[config.mk]
export PLATFORM = ihp-sg13g2
export DESIGN_NAME = ddr_job_scheduler
export DESIGN_NICKNAME = d
export VERILOG_FILES = /design/src/rtl/ddr_sched_pkg.sv /design/src/rtl/ddr_rr_arb2.sv /design/src/rtl/ddr_job_scheduler.sv
export SDC_FILE = /design/constraint.sdc
export NUM_CORES = 1
export LEC_CHECK = 0
export BUFFER_PORTS_ARGS = -buffer_cell sg13g2_buf_4
export CORE_AREA = 25 25 373 376
export CTS_CLUSTER_SIZE = 4
export DETAILED_ROUTE_END_ITERATION = 8
export DIE_AREA = 0 0 398 401
export GPL_TIMING_DRIVEN = 0
export PLACE_DENSITY_LB_ADDON = 0.12
export SLEW_MARGIN = 40
export SYNTH_ARGS = -nofsm -noshare
export SYNTH_HDL_FRONTEND = slang
export SYNTH_SLANG_ARGS = --single-unit
[constraint.sdc]
create_clock -name clk -period 4.4 [get_ports clk]
set_clock_uncertainty 0.15 [all_clocks]
set_input_delay 0.44 -clock clk [delete_from_list [all_inputs] [get_ports clk]]
set_output_delay 0.44 -clock clk [all_outputs]
set_load 0.02 [all_outputs]
[src/rtl/ddr_sched_pkg.sv]
// Shared definitions for the DDR job scheduler.
//   sched_state_t : scheduler FSM state encoding
//   dir_t         : transfer direction last programmed into the controller
//   BURST_INC_DEF : default address step per 512-bit burst
//   DATA_W        : DDR data word width
package ddr_sched_pkg;

  typedef enum logic [2:0] {
    ST_IDLE,
    ST_ARB,
    ST_LOAD,
    ST_ISSUE_WR,
    ST_WAIT_WR,
    ST_ISSUE_RD,
    ST_WAIT_RD
  } sched_state_t;

  typedef enum logic [1:0] {
    DIR_NONE,
    DIR_WR,
    DIR_RD
  } dir_t;

  localparam int unsigned BURST_INC_DEF = 64;
  localparam int unsigned DATA_W        = 512;

endpackage

[src/rtl/ddr_rr_arb2.sv]
// Two-requester round-robin arbiter with a last-grant register.
//   clk, rst        : clock, synchronous active-high reset
//   req_wr, req_rd  : eligibility of the write / read job
//   accept          : the scheduler commits the grant this cycle
//   gnt_wr, gnt_rd  : one-hot (or zero) grant, combinational
// Reset leaves last-grant = READ so the write side wins the first tie.
module ddr_rr_arb2 (
  input  logic clk,
  input  logic rst,
  input  logic req_wr,
  input  logic req_rd,
  input  logic accept,
  output logic gnt_wr,
  output logic gnt_rd
);

  logic last_rd;

  always_comb begin
    gnt_wr = 1'b0;
    gnt_rd = 1'b0;
    if (req_wr && req_rd) begin
      gnt_wr = last_rd;
      gnt_rd = !last_rd;
    end else begin
      gnt_wr = req_wr;
      gnt_rd = req_rd;
    end
  end

  always_ff @(posedge clk) begin
    if (rst) begin
      last_rd <= 1'b1;
    end else if (accept && (gnt_wr || gnt_rd)) begin
      last_rd <= gnt_rd;
    end
  end

endmodule

[src/rtl/ddr_job_scheduler.sv]
// Shares a single-burst DDR controller between a host write job and a
// config read job, interleaving them round-robin one burst at a time.
// Shadow write/read pointers are kept here; since a controller address
// load overwrites both of its pointers, a load is re-issued whenever the
// transfer direction changes.
//   clk, rst                 : clock, synchronous active-high reset
//   i_wr_* / o_wr_*          : write job start, host word stream, status
//   i_rd_* / o_rd_*          : read job start, status
//   i_config_buff_full       : stalls the read job only
//   o_load, o_strt_addr      : controller address load
//   o_ddr_wr, o_ddr_data     : controller write request and data
//   i_ddr_wr_done            : controller write-done pulse
//   o_ddr_rd                 : controller read request (held until first beat)
//   i_ddr_rd_data_valid      : controller read beat
//   i_ddr_rd_done            : controller read-done pulse
//
// state    | meaning
// ---------+--------------------------------------------------------
// IDLE     | after reset; arbitrates exactly like ARB
// ARB      | pick a job; capture host word on a write grant
// LOAD     | o_load with the granted shadow pointer
// ISSUE_WR | o_ddr_wr high for this one cycle
// WAIT_WR  | wait for i_ddr_wr_done, advance write pointer/count
// ISSUE_RD | o_ddr_rd high (held into WAIT_RD)
// WAIT_RD  | drop o_ddr_rd on first beat; wait for i_ddr_rd_done
module ddr_job_scheduler
  import ddr_sched_pkg::*;
#(
  parameter int ADDR_W    = 27,
  parameter int LEN_W     = 16,
  parameter int BURST_INC = BURST_INC_DEF
) (
  input  logic              clk,
  input  logic              rst,
  input  logic              i_wr_start,
  input  logic [ADDR_W-1:0] i_wr_addr,
  input  logic [LEN_W-1:0]  i_wr_len,
  input  logic              i_wr_valid,
  input  logic [DATA_W-1:0] i_wr_data,
  output logic              o_wr_ready,
  output logic              o_wr_busy,
  output logic              o_wr_done,
  input  logic              i_rd_start,
  input  logic [ADDR_W-1:0] i_rd_addr,
  input  logic [LEN_W-1:0]  i_rd_len,
  output logic              o_rd_busy,
  output logic              o_rd_done,
  input  logic              i_config_buff_full,
  output logic              o_load,
  output logic [ADDR_W-1:0] o_strt_addr,
  output logic [DATA_W-1:0] o_ddr_data,
  output logic              o_ddr_wr,
  input  logic              i_ddr_wr_done,
  output logic              o_ddr_rd,
  input  logic              i_ddr_rd_data_valid,
  input  logic              i_ddr_rd_done
);

  localparam logic [ADDR_W-1:0] PTR_INC = ADDR_W'(BURST_INC);
  localparam logic [LEN_W-1:0]  CNT_ONE = LEN_W'(1);

  sched_state_t      state;
  dir_t              cur_dir;
  dir_t              last_dir;
  logic [ADDR_W-1:0] wr_ptr;
  logic [ADDR_W-1:0] rd_ptr;
  logic [LEN_W-1:0]  wr_cnt;
  logic [LEN_W-1:0]  rd_cnt;

  logic wr_elig;
  logic rd_elig;
  logic arb_phase;
  logic gnt_wr;
  logic gnt_rd;

  assign wr_elig   = o_wr_busy && i_wr_valid;
  assign rd_elig   = o_rd_busy && !i_config_buff_full;
  assign arb_phase = (state == ST_IDLE) || (state == ST_ARB);

  ddr_rr_arb2 u_arb (
    .clk    (clk),
    .rst    (rst),
    .req_wr (wr_elig),
    .req_rd (rd_elig),
    .accept (arb_phase),
    .gnt_wr (gnt_wr),
    .gnt_rd (gnt_rd)
  );

  always_ff @(posedge clk) begin
    if (rst) begin
      state       <= ST_IDLE;
      cur_dir     <= DIR_NONE;
      last_dir    <= DIR_NONE;
      wr_ptr      <= '0;
      rd_ptr      <= '0;
      wr_cnt      <= '0;
      rd_cnt      <= '0;
      o_wr_ready  <= 1'b0;
      o_wr_busy   <= 1'b0;
      o_wr_done   <= 1'b0;
      o_rd_busy   <= 1'b0;
      o_rd_done   <= 1'b0;
      o_load      <= 1'b0;
      o_strt_addr <= '0;
      o_ddr_data  <= '0;
      o_ddr_wr    <= 1'b0;
      o_ddr_rd    <= 1'b0;
    end else begin
      o_load     <= 1'b0;
      o_wr_ready <= 1'b0;
      o_wr_done  <= 1'b0;
      o_rd_done  <= 1'b0;
      o_ddr_wr   <= 1'b0;

      // A new job moves its shadow pointer away from wherever the
      // controller was left, so a matching last direction is forgotten
      // to force a fresh load. FSM updates below take precedence.
      if (i_wr_start && !o_wr_busy) begin
        wr_ptr <= i_wr_addr;
        wr_cnt <= i_wr_len;
        if (i_wr_len == '0) o_wr_done <= 1'b1;
        else                o_wr_busy <= 1'b1;
        if (last_dir == DIR_WR) last_dir <= DIR_NONE;
      end
      if (i_rd_start && !o_rd_busy) begin
        rd_ptr <= i_rd_addr;
        rd_cnt <= i_rd_len;
        if (i_rd_len == '0) o_rd_done <= 1'b1;
        else                o_rd_busy <= 1'b1;
        if (last_dir == DIR_RD) last_dir <= DIR_NONE;
      end

      case (state)
        ST_IDLE, ST_ARB: begin
          if (gnt_wr) begin
            o_wr_ready <= 1'b1;
            o_ddr_data <= i_wr_data;
            cur_dir    <= DIR_WR;
            if (last_dir != DIR_WR) begin
              state       <= ST_LOAD;
              o_load      <= 1'b1;
              o_strt_addr <= wr_ptr;
            end else begin
              state    <= ST_ISSUE_WR;
              o_ddr_wr <= 1'b1;
            end
          end else if (gnt_rd) begin
            cur_dir <= DIR_RD;
            if (last_dir != DIR_RD) begin
              state       <= ST_LOAD;
              o_load      <= 1'b1;
              o_strt_addr <= rd_ptr;
            end else begin
              state    <= ST_ISSUE_RD;
              o_ddr_rd <= 1'b1;
            end
          end else begin
            state <= ST_ARB;
          end
        end

        ST_LOAD: begin
          last_dir <= cur_dir;
          if (cur_dir == DIR_WR) begin
            state    <= ST_ISSUE_WR;
            o_ddr_wr <= 1'b1;
          end else begin
            state    <= ST_ISSUE_RD;
            o_ddr_rd <= 1'b1;
          end
        end

        ST_ISSUE_WR: state <= ST_WAIT_WR;

        ST_WAIT_WR: begin
          if (i_ddr_wr_done) begin
            wr_ptr <= wr_ptr + PTR_INC;
            wr_cnt <= wr_cnt - CNT_ONE;
            if (wr_cnt == CNT_ONE) begin
              o_wr_busy <= 1'b0;
              o_wr_done <= 1'b1;
            end
            state <= ST_ARB;
          end
        end

        ST_ISSUE_RD: state <= ST_WAIT_RD;

        ST_WAIT_RD: begin
          // Once a beat arrives the controller is out of idle, so the
          // request can be released without risk of a second burst.
          if (i_ddr_rd_data_valid) o_ddr_rd <= 1'b0;
          if (i_ddr_rd_done) begin
            o_ddr_rd <= 1'b0;
            rd_ptr   <= rd_ptr + PTR_INC;
            rd_cnt   <= rd_cnt - CNT_ONE;
            if (rd_cnt == CNT_ONE) begin
              o_rd_busy <= 1'b0;
              o_rd_done <= 1'b1;
            end
            state <= ST_ARB;
          end
        end

        default: state <= ST_IDLE;
      endcase
    end
  end

endmodule

==> Yosys cells after proc, flatten, opt, wreduce, memory -nomap -nowiden <==
Index checks and enable logic that the tools add are counted.
{ "totals": {"register_bits": 641, "out_inout_bits": 547, "elab_cells": 138} }
{ "op_classes": {"n_mux": 69, "reduce_logical": 25, "n_eq_ne": 21, "bitwise_logic": 1, "add_sub_neg": 4} }
{ "op_table": {"columns": ["cell", "count"], "rows": [
  ["two-way mux 27 bit", 10],
  ["two-way mux 16 bit", 6],
  ["adder 27 x 7 -> 27 bit, second input constant", 2],
  ["two-way mux 1 bit", 37],
  ["equality test 16 x 1 -> 1 bit, second input constant", 2],
  ["logical NOT 16 bit", 2],
  ["subtractor 16 x 1 -> 16 bit, second input constant", 2],
  ["two-way mux 3 bit", 6],
  ["case mux 3 bit (6 select lines)", 1],
  ["two-way mux 2 bit", 7],
  ["!= test 2 bit, second input constant", 7],
  ["equality test 3 bit, second input constant", 3],
  ["equality test 3 x 2 -> 1 bit, second input constant", 2],
  ["logical AND 1 bit", 6],
  ["AND reduction 2 bit", 3],
  ["AND reduction 6 bit", 1],
  ["equality test 2 x 1 -> 1 bit, second input constant", 2],
  ["logical NOT 1 bit", 4],
  ["!= test 2 x 1 -> 1 bit, second input constant", 2],
  ["AND reduction 4 bit", 1],
  ["nonzero test 2 bit", 2],
  ["OR reduction 2 bit", 2],
  ["equality test 3 x 1 -> 1 bit, second input constant", 1],
  ["logical NOT 3 bit", 1],
  ["7 further kinds", 8]
]} }

==> Depth between registers and ports, before layout <==
Gate-level depths: netlist of the first run.
{ "logic_depth": {"ltp_word": 7, "depth_mapped": 10, "mapped_depth_nobuf": 5} }

==> By module <==
Synthesis of the first run repeated with hierarchy kept, for this count alone.
{ "unflattened": {"hier_cells": 3134, "area_unflattened_um2": 52837.9} }
{ "by_module_without_submodules": {"columns": ["mod", "cells_each", "area_per_inst_um2", "instances"], "rows": [
  ["ddr_job_scheduler", 3125, 52714.6, 1],
  ["ddr_rr_arb2", 9, 123.4, 1]
]} }

==> Worst setup path before layout of the first run <==
Ideal clock, no wire load.
{ "synth_path": {"path_type": "input to register", "from": "input i_config_buff_full", "to": "register o_strt_addr[11]", "n_path_buf": 4, "path_slack_ns": 2.798, "setup_time_ns": 0.126, "arrival_time_ns": 1.326, "cell_stages": 9, "path_cell_list": "nand2b_1 > buf_2 > o21ai_1 > buf_2 > buf_4 > buf_4 > mux2_1 > nor3_1 > nor3_1"} }
{ "synth_via": {"elab_chain_len": 6, "elab_cells_between_ends": 10, "cone_classes": "1 x eq/ne; 3 x mux; 6 x reduce/logical"} }
{ "synth_lines": {"columns": ["item", "line_no", "source"], "rows": [
  ["from (decl)", "ddr_job_scheduler.sv:48", "input logic i_config_buff_full,"],
  ["logical NOT 1 bit (*)", "ddr_job_scheduler.sv:77", "assign rd_elig = o_rd_busy && !i_config_buff_full;"],
  ["logical AND 1 bit (*)", "ddr_job_scheduler.sv:77", null],
  ["logical AND 1 bit", "ddr_rr_arb2.sv:22", "if (req_wr && req_rd) begin"],
  ["two-way mux 1 bit", "ddr_rr_arb2.sv:22", null],
  ["!= test 2 bit (no source line) / nonzero test 2 bit (equally long branches)", null, null],
  ["AND reduction 4 bit (no source line)", null, null],
  ["to (signal assigned)", "ddr_job_scheduler.sv:143", "o_strt_addr <= wr_ptr;"],
  ["to (signal assigned)", "ddr_job_scheduler.sv:153", "o_strt_addr <= rd_ptr;"],
  ["to (decl)", "ddr_job_scheduler.sv:50", "output logic [ADDR_W-1:0] o_strt_addr,"]
]} }
Every way passes the cells marked *; elsewhere a longest branch is shown, timed or not.
A chain may end at the register's enable or synchronous reset.

==> Final worst setup path of the first run <==
{ "layout_path": {"from": "register state[1]", "to": "register o_ddr_data[161]"} }
{ "layout_via": {"elab_chain_len": 3, "elab_cells_between_ends": 4, "cone_classes": "1 x eq/ne; 3 x reduce/logical"} }
{ "layout_lines": {"columns": ["item", "line_no", "source"], "rows": [
  ["from (decl)", "ddr_job_scheduler.sv:62", "sched_state_t state;"],
  ["from (signal assigned)", "ddr_job_scheduler.sv:92", "state <= ST_IDLE;"],
  ["from (signal assigned)", "ddr_job_scheduler.sv:141", "state <= ST_LOAD;"],
  ["from (signal assigned)", "ddr_job_scheduler.sv:145", "state <= ST_ISSUE_WR;"],
  ["equality test 3 x 1 -> 1 bit / logical NOT 3 bit (equally long branches)", "ddr_job_scheduler.sv:134", "case (state)"],
  ["OR reduction 2 bit (*)", "ddr_job_scheduler.sv:134", null],
  ["AND reduction 2 bit (no source line) (*)", null, null],
  ["to (signal assigned)", "ddr_job_scheduler.sv:138", "o_ddr_data <= i_wr_data;"],
  ["to (decl)", "ddr_job_scheduler.sv:51", "output logic [DATA_W-1:0] o_ddr_data,"]
]} }
Marks and branches as above.

==> results.cfg, run 1 <==
[final_layout]
fin_util = 0.762
layout-drive-gt1-share = 0.272
antennaDiodeCount = 0
fill_cells = 4745
syn_to_final_growth_pct = 72.2
stdcell_area_sq_um = 92000
fin_nets = 6358

[sta]
finalCritPeriodShare = 0.618
max_freq_ghz = 0.368
slew_headroom = 0.789
finalWorstSetupSlack_ps = 1680
drv_fanout = 1
min_period_ps = 2720
tightest_slew_ps = 528
setup_violations = 0
hold_violations = 0
slew_viol_final = 0
tns_ps = 0
grt_setup_unrepaired = no

[floorplanning]
ios = 1154
dieArea_sq_um = 160000
die_width_um = 398
start_util = 0.442
rows = 92
core_region_area_sq_um = 121000
die_h_um = 401
tap_cells = 0

[cts]
cts.reportedPaths.clkPinSlew_ps = 20
clk_path_buf_depth = 4
clock_sinks = 641
htree_levels = 5
cts_tree = done
cts-root-buf = buf_16
post_cts.repair.setup_buffers = 0
clk_latency_ps = 400
cts_resized = 0
cts_buffers = 210

[synth]
postSynthAreaPerCell_sq_um = 16.9
yosysWarnings = 1
synthesis.area_sq_um = 53500
synth-xor-area-share = 0.00163
synth_cells = 3155
ys_types = 35
synth-seq-cells = 641
synthMuxAreaShare = 0.0139
yosysSeqAreaShare = 0.587
synth-simple-area-share = 0.206
synth_ff_type = dfrbpq_1
synth_comb_area_leader = simple AND/OR/NAND/NOR gates
synth_compound_area_frac = 0.129

[setup_path]
cp_top_family = buffers and inverters
worst_setup_path_end_kind = flop
cp_slowest_cell = buf_1
critical_path_class = reg -> reg
crit_chain = buf_8, buf_1, nor2_1, nand2_1, nor2_1, buf_4, buf_1, buf_8, buf_1, buf_4, buf_1, nand2_1, a21oi_1
cp.buffers_inverters = 8
crit_arrival_ps = 2840
cp.depth = 13
startpoint_type = flop
cpMostUsedCell = buf_1
critPathMaxStageDelay_ps = 420
required_ps = 4520
reg2reg_depth = 13
worstPathMaxFanout = 8

[min_path]
holdPathStages = 3
hold_path.class = in -> reg

[global_routing]
grt_antenna_before_repair = 0
grt_pass1_wl_um = 288000
grt_overflow_total = 0
grt_pass1_vias = 32400
grt_max_degree = 17
grtUsageTotal = 0.165

[job]
maxCapViolCount = 0

[routing]
dr_wl_metal3_um = 94300
routedWlPerCell_um = 37.2
drc = 0
num_vias = 32800
metal4RoutedLength_um = 13700
via_per_inst = 5.70
drt-metal2-wl_um = 105000
drtAntennaViolNets = 0
dr.pass1.iters = 5
drt_wl_total_um = 214000
drt_iter0_drc = 2625

[placement]
dpl_cell_area_sq_um = 76400
portBuffers = 1151
preCtsSetupSlack_ps = 1470
dp_hpwl_um = 165000
place_congestion = 0.694

[power]
finalPower_mw = 19.9
p_leak_nw = 2790
irDropWorstVdd_mv = 5.86
pwr_density_cell_nw_per_um2 = 216

[status]
failed_checks = fanout limit
status = finished, violations left
==> registers in the layout, indices dropped and copies added, names as in the netlist, 2 cells and up <==
name         cells
cur_dir          2
wr_ptr          27
last_dir         2
rd_ptr          27
wr_cnt          16
rd_cnt          16
o_strt_addr     27
state            3
o_ddr_data     512
==> metal layers <==
| layer | track usage | vias to the layer above | part of all wire |
|---|---|---|---|
| Metal1 | - | 15600 | - |
| Metal2 | 0.392 | 15800 | 0.49 |
| Metal3 | 0.266 | 1349 | 0.44 |
| Metal4 | 0.0169 | 36 | 0.064 |
| Metal5 | 0.000508 | - | 0.0022 |
==> synthesized netlist by cell type, types with 9 or more instances <==
library cell	instances	area (sq um)
nand3_1	19	172
buf_8	13	307
inv_1	19	103
nand2b_1	11	99.8
buf_2	100	907
o21ai_1	63	572
and4_1	9	131
nor3_1	104	943
nand2_1	1083	7860
buf_4	71	1030
nor2b_1	22	200
buf_1	121	878
mux2_1	41	744
dfrbpq_1	641	31400
a21oi_1	614	5570
nor4_2	10	218
nor4_1	23	250
nor2_1	57	414
and2_1	23	209
a221oi_1	24	348
a22oi_1	28	304
==> worst register-to-register path, stage by stage, from the launching register on <==
cell	delay [ps]
dfrbpq_1	180
buf_8	80
buf_1	130
nor2_1	130
nand2_1	140
nor2_1	110
buf_4	120
buf_1	420
buf_8	200
buf_1	250
buf_4	190
buf_1	200
nand2_1	180
a21oi_1	100
==> power by group <==
part	internal [mW]	switching (mW)
registers	8.28	0.114
logic	0.950	0.986
clock network	6.95	2.60
total	16.2	3.70
==> final timing paths <==
| kind | endpoint | slack, ps | start |
|---|---|---|---|
| setup / recovery | o_ddr_data[161] | 1680 | state[1] |
| hold / removal | o_ddr_data[108] | 60 | i_wr_data[108] |
| setup reg to reg | o_ddr_data[161] | 1680 | state[1] |
| hold reg to reg | o_strt_addr[18] | 140 | o_strt_addr[18] |
==> layout by cell type, fill, tap and decap left out, types with 23 or more instances in the layout <==
cell           instances
buf_4               1222
nand2_1             1083
dfrbpq_1             641
tiehi                641
a21oi_1              614
dlygate4sd3_1        368
buf_1                346
buf_16               213
nor3_1               104
buf_2                100
o21ai_1               63
nor2_1                57
mux2_1                41
a22oi_1               28
a221oi_1              24
and2_1                23
nor4_1                23
==> kinds of logic (layout without fill, tap and decap cells) <==
group | after synthesis | count (layout)
DFF | 641 | 641
muxes | 41 | 41
and+or+nand+nor | 1403 | 1403
xor gates and xnor gates | 6 | 6
buffers and inverters | 326 | 2283
other | 1 | 641
AOI/OAI and AO/OA | 737 | 737
==> metrics by stage <==
step                hold slack [ps]  std cells
CTS                          0.0561       5701
floorplan                       127       3795
global placement                135       4946
detailed placement              137       5171
global route                  -2.82       5752
finish                         62.6       5752
==> what timing repair did <==
item                                    4_1_cts  5_1_grt
hold buffers                                317       51
endpoints found under the setup margin        0        0
hold endpoints to repair                    317       51
==> cell type report <==
type	count	area [sq um]	area share
tie	641	4650	0.0505
buffer	307	3210	0.0349
sequential	641	31400	0.341
clock buffer	211	9570	0.104
multi-input combinational	2187	18700	0.204
clock inverter	2	12.7	0.000138
inverter	19	103	0.00112
timing repair buffer	1744	24300	0.265
Power figures use the tool's default switching activity.
==> run 2, diff against run 1 <==
==> constraint.sdc (replaced) <==
create_clock -name clk -period 2.7 [get_ports clk]
set_clock_uncertainty 0.15 [all_clocks]
set_input_delay 0.27 -clock clk [delete_from_list [all_inputs] [get_ports clk]]
set_output_delay 0.27 -clock clk [all_outputs]
set_load 0.02 [all_outputs]
==> results.cfg, run 2 (same netlist as run 1, synthesis figures left out) <==
[cts]
cts_buffers = 210
clock_sinks = 641
cts-root-buf = buf_16
post_cts.repair.setup_buffers = 0
htree_levels = 5
cts.reportedPaths.clkPinSlew_ps = 20
clk_path_buf_depth = 4
clk_latency_ps = 400
cts_tree = done

[sta]
max_freq_ghz = 0.402
tns_ps = 0
finalWorstSetupSlack_ps = 211
grt_setup_unrepaired = no
finalCritPeriodShare = 0.922
slew_headroom = 0.854
drv_fanout = 1
slew_viol_final = 0
hold_violations = 0
holdWs_ps = 77.4
min_period_ps = 2490
tightest_slew_ps = 365
setup_violations = 0

[floorplanning]
core_region_area_sq_um = 121000
die_h_um = 401
rows = 92
dieArea_sq_um = 160000
die_width_um = 398
start_util = 0.442
tap_cells = 0
ios = 1154

[routing]
routedWlPerCell_um = 38.4
dr.pass1.iters = 5
drc = 0
drt_iter0_drc = 3150
via_per_inst = 5.91
drt_wl_total_um = 230000
num_vias = 35400
drtAntennaViolNets = 0

[final_layout]
stdcell_count = 5985
layout-drive-gt1-share = 0.262
fin_nets = 6591
final_common_cell = buf_4
antennaDiodeCount = 0
largest_reg_flops = 512
fin_util = 0.793
stdcell_area_sq_um = 95800
regMostFlops = o_ddr_data
syn_to_final_growth_pct = 79.3
fill_cells = 4290
final_cell_mix = 1223 x buf_4, 1083 x nand2_1, 641 x dfrbpq_1, 641 x tiehi, 614 x a21oi_1

[setup_path]
crit_arrival_ps = 2590
crit_chain = nand2b_1, buf_2, nor2_1, or2_1, buf_4, buf_2, buf_4, buf_1, buf_2, buf_1, nand2_1, a21oi_1
startpoint_type = flop
reg2reg_depth = 12
cp_slowest_cell = dfrbpq_1
cpMostUsedCell = buf_2
r2r_end = o_ddr_data[35]
critical_path_class = reg -> reg
worst_setup_path_end_kind = flop
rrSetupSlack_ps = 210
critPathMaxStageDelay_ps = 240
rr_startpoint = o_rd_busy
worstPathMaxFanout = 8
required_ps = 2800

[status]
failed_checks = fanout limit
status = finished, violations left

[power]
p_switching_mw = 6.29
clkPwrFrac = 0.478
finalPower_mw = 32.8
swShare = 0.192
pwr_density_cell_nw_per_um2 = 343
p_int_mw = 26.5
irDropWorstVdd_mv = 9.56
p_leak_nw = 2680
combPwrFrac = 0.105
pwr-share-seq = 0.417

[job]
maxCapViolCount = 0

[placement]
preCtsSetupSlack_ps = -59.4
dp_hpwl_um = 165000
place_congestion = 0.694
portBuffers = 1151
dpl.cell_count = 5171
dpl_cell_area_sq_um = 76400

[global_routing]
grtUsageTotal = 0.181
grt_antenna_before_repair = 2
grt_pass1_vias = 34800
grt_overflow_total = 0
grt_max_degree = 17
grt_pass1_wl_um = 317000

[min_path]
holdPathStages = 4
hold_path.class = in -> reg
holdPathEnd = state[1]
min_from = i_ddr_rd_done
-- run 2: critical path: cells and delay by family (launching register included) --
kind / cells / cell delay, ps
buffers and inverters: 7 / 1200
and+or+nand+nor: 4 / 550
DFF: 1 / 240
AOI/OAI and AO/OA: 1 / 170
-- run 2: per-layer routing --
| metal | track usage | part of all wire | routed length [um] |
|---|---|---|---|
| Metal2 | 0.442 | 0.49 | 112000 |
| Metal3 | 0.273 | 0.42 | 96400 |
| Metal4 | 0.0266 | 0.086 | 19800 |
| Metal5 | 0.00163 | 0.0057 | 1320 |
-- run 2: power by group through the flow --
stage	registers [mW]	clock network [mW]	logic, mW
floorplan	13.9	0	0.982
global placement	13.7	0	2.55
detailed placement	13.7	0	2.67
CTS	13.7	15.5	3.32
global route	13.7	16.1	3.66
finish	13.7	15.7	3.46
-- run 2: worst max-delay path by stage --
stage	depth (start not counted)	to	startpoint	slack (ps)
global route	12	o_ddr_data[35]	o_rd_busy	60
detailed placement	13	o_ddr_data[161]	i_config_buff_full	-60
floorplan	9	o_strt_addr[11]	i_config_buff_full	1270
finish	12	o_ddr_data[35]	o_rd_busy	210
global placement	10	o_strt_addr[3]	i_config_buff_full	790
CTS	12	o_ddr_data[103]	o_rd_busy	70
-- run 2: final cells by class --
class                   count  area [sq um]  area share
flip-flops and latches    641         31400       0.328
tie cells                 641          4650      0.0485
clock inverters             2          12.7    0.000133
plain buffers             307          3210      0.0335
repair buffers           1977         28200       0.294
clock buffers             211          9570      0.0999
multi-input cells        2187         18700       0.195
inverters                  19           103     0.00108
-- run 2: repair_timing --
| action | in CTS | in global routing |
|---|---|---|
| endpoints found under the hold margin | 601 | 0 |
| endpoints found under the setup margin | 7 | 124 |
| gates resized for setup | 1 | 3 |
| hold buffers | 601 | 0 |
==> run 3, diff against run 2 <==
--- a/config.mk
+++ b/config.mk
@@ -12,6 +12,7 @@
 export DIE_AREA = 0 0 398 401
 export GPL_TIMING_DRIVEN = 0
 export PLACE_DENSITY_LB_ADDON = 0.12
+export RECOVER_POWER = 50
 export SLEW_MARGIN = 40
 export SYNTH_ARGS = -nofsm -noshare
 export SYNTH_HDL_FRONTEND = slang
==> results.cfg, run 3 (same netlist as run 1, synthesis figures left out) <==
[routing]
dr.pass1.iters = 5
drc = 0
drt_wl_total_um = 230000
drtAntennaViolNets = 0
highest_layer = Metal5
dr_wl_metal3_um = 96700
via_per_inst = 5.91
metal4RoutedLength_um = 19900
routedWlPerCell_um = 38.4
drt-metal2-wl_um = 112000
drt_iter0_drc = 3185
num_vias = 35400

[final_layout]
final_common_cell = nand2_1
final_cell_mix = 1083 x nand2_1, 911 x buf_1, 672 x buf_4
regMostFlops = o_ddr_data
largest_reg_flops = 512
fin_nets = 6591
layout-drive-gt1-share = 0.167
fill_cells = 4758
syn_to_final_growth_pct = 71.6
stdcell_count = 5986

[cts]
clock_sinks = 641
cts_buffers = 210
cts_tree = done
post_cts.repair.setup_buffers = 0
htree_levels = 5
clk_latency_ps = 400
cts.reportedPaths.clkPinSlew_ps = 20
cts-root-buf = buf_16
clk_path_buf_depth = 4

[setup_path]
cp_slowest_cell = dfrbpq_1
startpoint_type = flop
critPathLaunch = o_rd_busy
required_ps = 2800
crit_chain = nand2b_1, buf_2, nor2_1, or2_1, buf_4, buf_2, buf_4, buf_1, buf_2, buf_1, nand2_1, a21oi_1
r2r_end = o_ddr_data[35]
cpMostUsedCell = buf_2
cp-endpoint = o_ddr_data[35]
rrSetupSlack_ps = 240
worstPathMaxFanout = 8
crit_arrival_ps = 2560
reg2reg_depth = 12
critPathMaxStageDelay_ps = 230
critical_path_class = reg -> reg
rr_startpoint = o_rd_busy
worst_setup_path_end_kind = flop

[job]
maxCapViolCount = 0

[placement]
dpl.cell_count = 5171
portBuffers = 1151
dp_hpwl_um = 165000
place_congestion = 0.694

[global_routing]
grtUsageTotal = 0.181
grt_max_degree = 17
grt_overflow_total = 0
grt_pass1_wl_um = 317000
grt_antenna_before_repair = 2
grt_pass1_vias = 34800

[floorplanning]
dieArea_sq_um = 160000
start_util = 0.442
core_region_area_sq_um = 121000
ios = 1154
tap_cells = 0
rows = 92
die_width_um = 398
die_h_um = 401

[sta]
holdWs_ps = 84.0
setup_violations = 0
hold_violations = 0
max_freq_ghz = 0.406
tightest_slew_ps = 378
slew_viol_final = 0
finalCritPeriodShare = 0.912
grt_setup_unrepaired = no
slew_headroom = 0.849
min_period_ps = 2460
drv_fanout = 1

[min_path]
hold_path.class = in -> reg

[status]
failed_checks = fanout limit
status = finished, violations left

[power]
p_leak_nw = 2770
irDropWorstVdd_mv = 9.28
pwr_density_cell_nw_per_um2 = 355
## run 3: changes by cell type in the layout (fill, tap and decap cells not counted), sizes merged
cell,delta
dlygate4sd3,+1
dlygate4sd2,+1
antennanp,+1
buf,-2
## run 3: through the flow
step | utilization | instance area, sq um | setup slack [ps] | setup TNS, ps | power (mW)
floorplan | - | 58100 | 1270 | 0 | 14.9
global route | 0.759 | 91700 | 70.6 | 0 | 33.2
CTS | 0.793 | 95800 | 71.0 | 0 | 32.4
finish | 0.759 | 91800 | 238 | 0 | 32.6
global placement | 0.619 | 74800 | 788 | 0 | 16.3
detailed placement | 0.633 | 76400 | -59.4 | -135 | 16.4
## run 3: routing by layer
metal	vias to the layer above	global-route usage
Metal1	16100	-
Metal5	-	0.00163
Metal2	17200	0.442
Metal3	1966	0.273
Metal4	99	0.0266
## run 3: power by group
part | internal (mW) | switching [mW]
clock network | 11.3 | 4.35
logic | 1.49 | 1.73
registers | 13.5 | 0.175
## run 3: timing repair
action	CTS	global route
resized for setup	1	3
endpoints found under the hold margin	601	0
gates cloned	0	0
endpoints found under the setup margin	7	124
pin swaps	0	0
hold buffers	601	0
## run 3: layout make-up
type | count | area, sq um | share of cell area
Clock inverter | 2 | 12.7 | 0.000138
Multi-Input combinational cell | 2187 | 18700 | 0.204
Tie cell | 641 | 4650 | 0.0507
Sequential cell | 641 | 31400 | 0.342
Timing Repair Buffer | 1977 | 24200 | 0.264
Antenna cell | 1 | 5.44 | 0.0000593
Inverter | 19 | 103 | 0.00113
Clock buffer | 211 | 9570 | 0.104
Buffer | 307 | 3090 | 0.0337
## run 3: worst min-delay path by stage
stage                               start               to  cells after the start
after floorplan                 wr_ptr[0]        wr_ptr[0]                      2
after global placement     o_strt_addr[1]   o_strt_addr[1]                      2
after detailed placement  o_strt_addr[18]  o_strt_addr[18]                      2
after CTS                   i_ddr_rd_done         state[1]                      4
after global routing        i_ddr_rd_done         state[1]                      4
final                       i_ddr_rd_done         state[1]                      4
## run 3: worst max-delay path: cells and delay by family (launching register included)
kind,cells,cell delay (ps)
buffers and inverters,7,1200
and+or+nand+nor,4,530
DFF,1,230
AOI/OAI and AO/OA,1,170
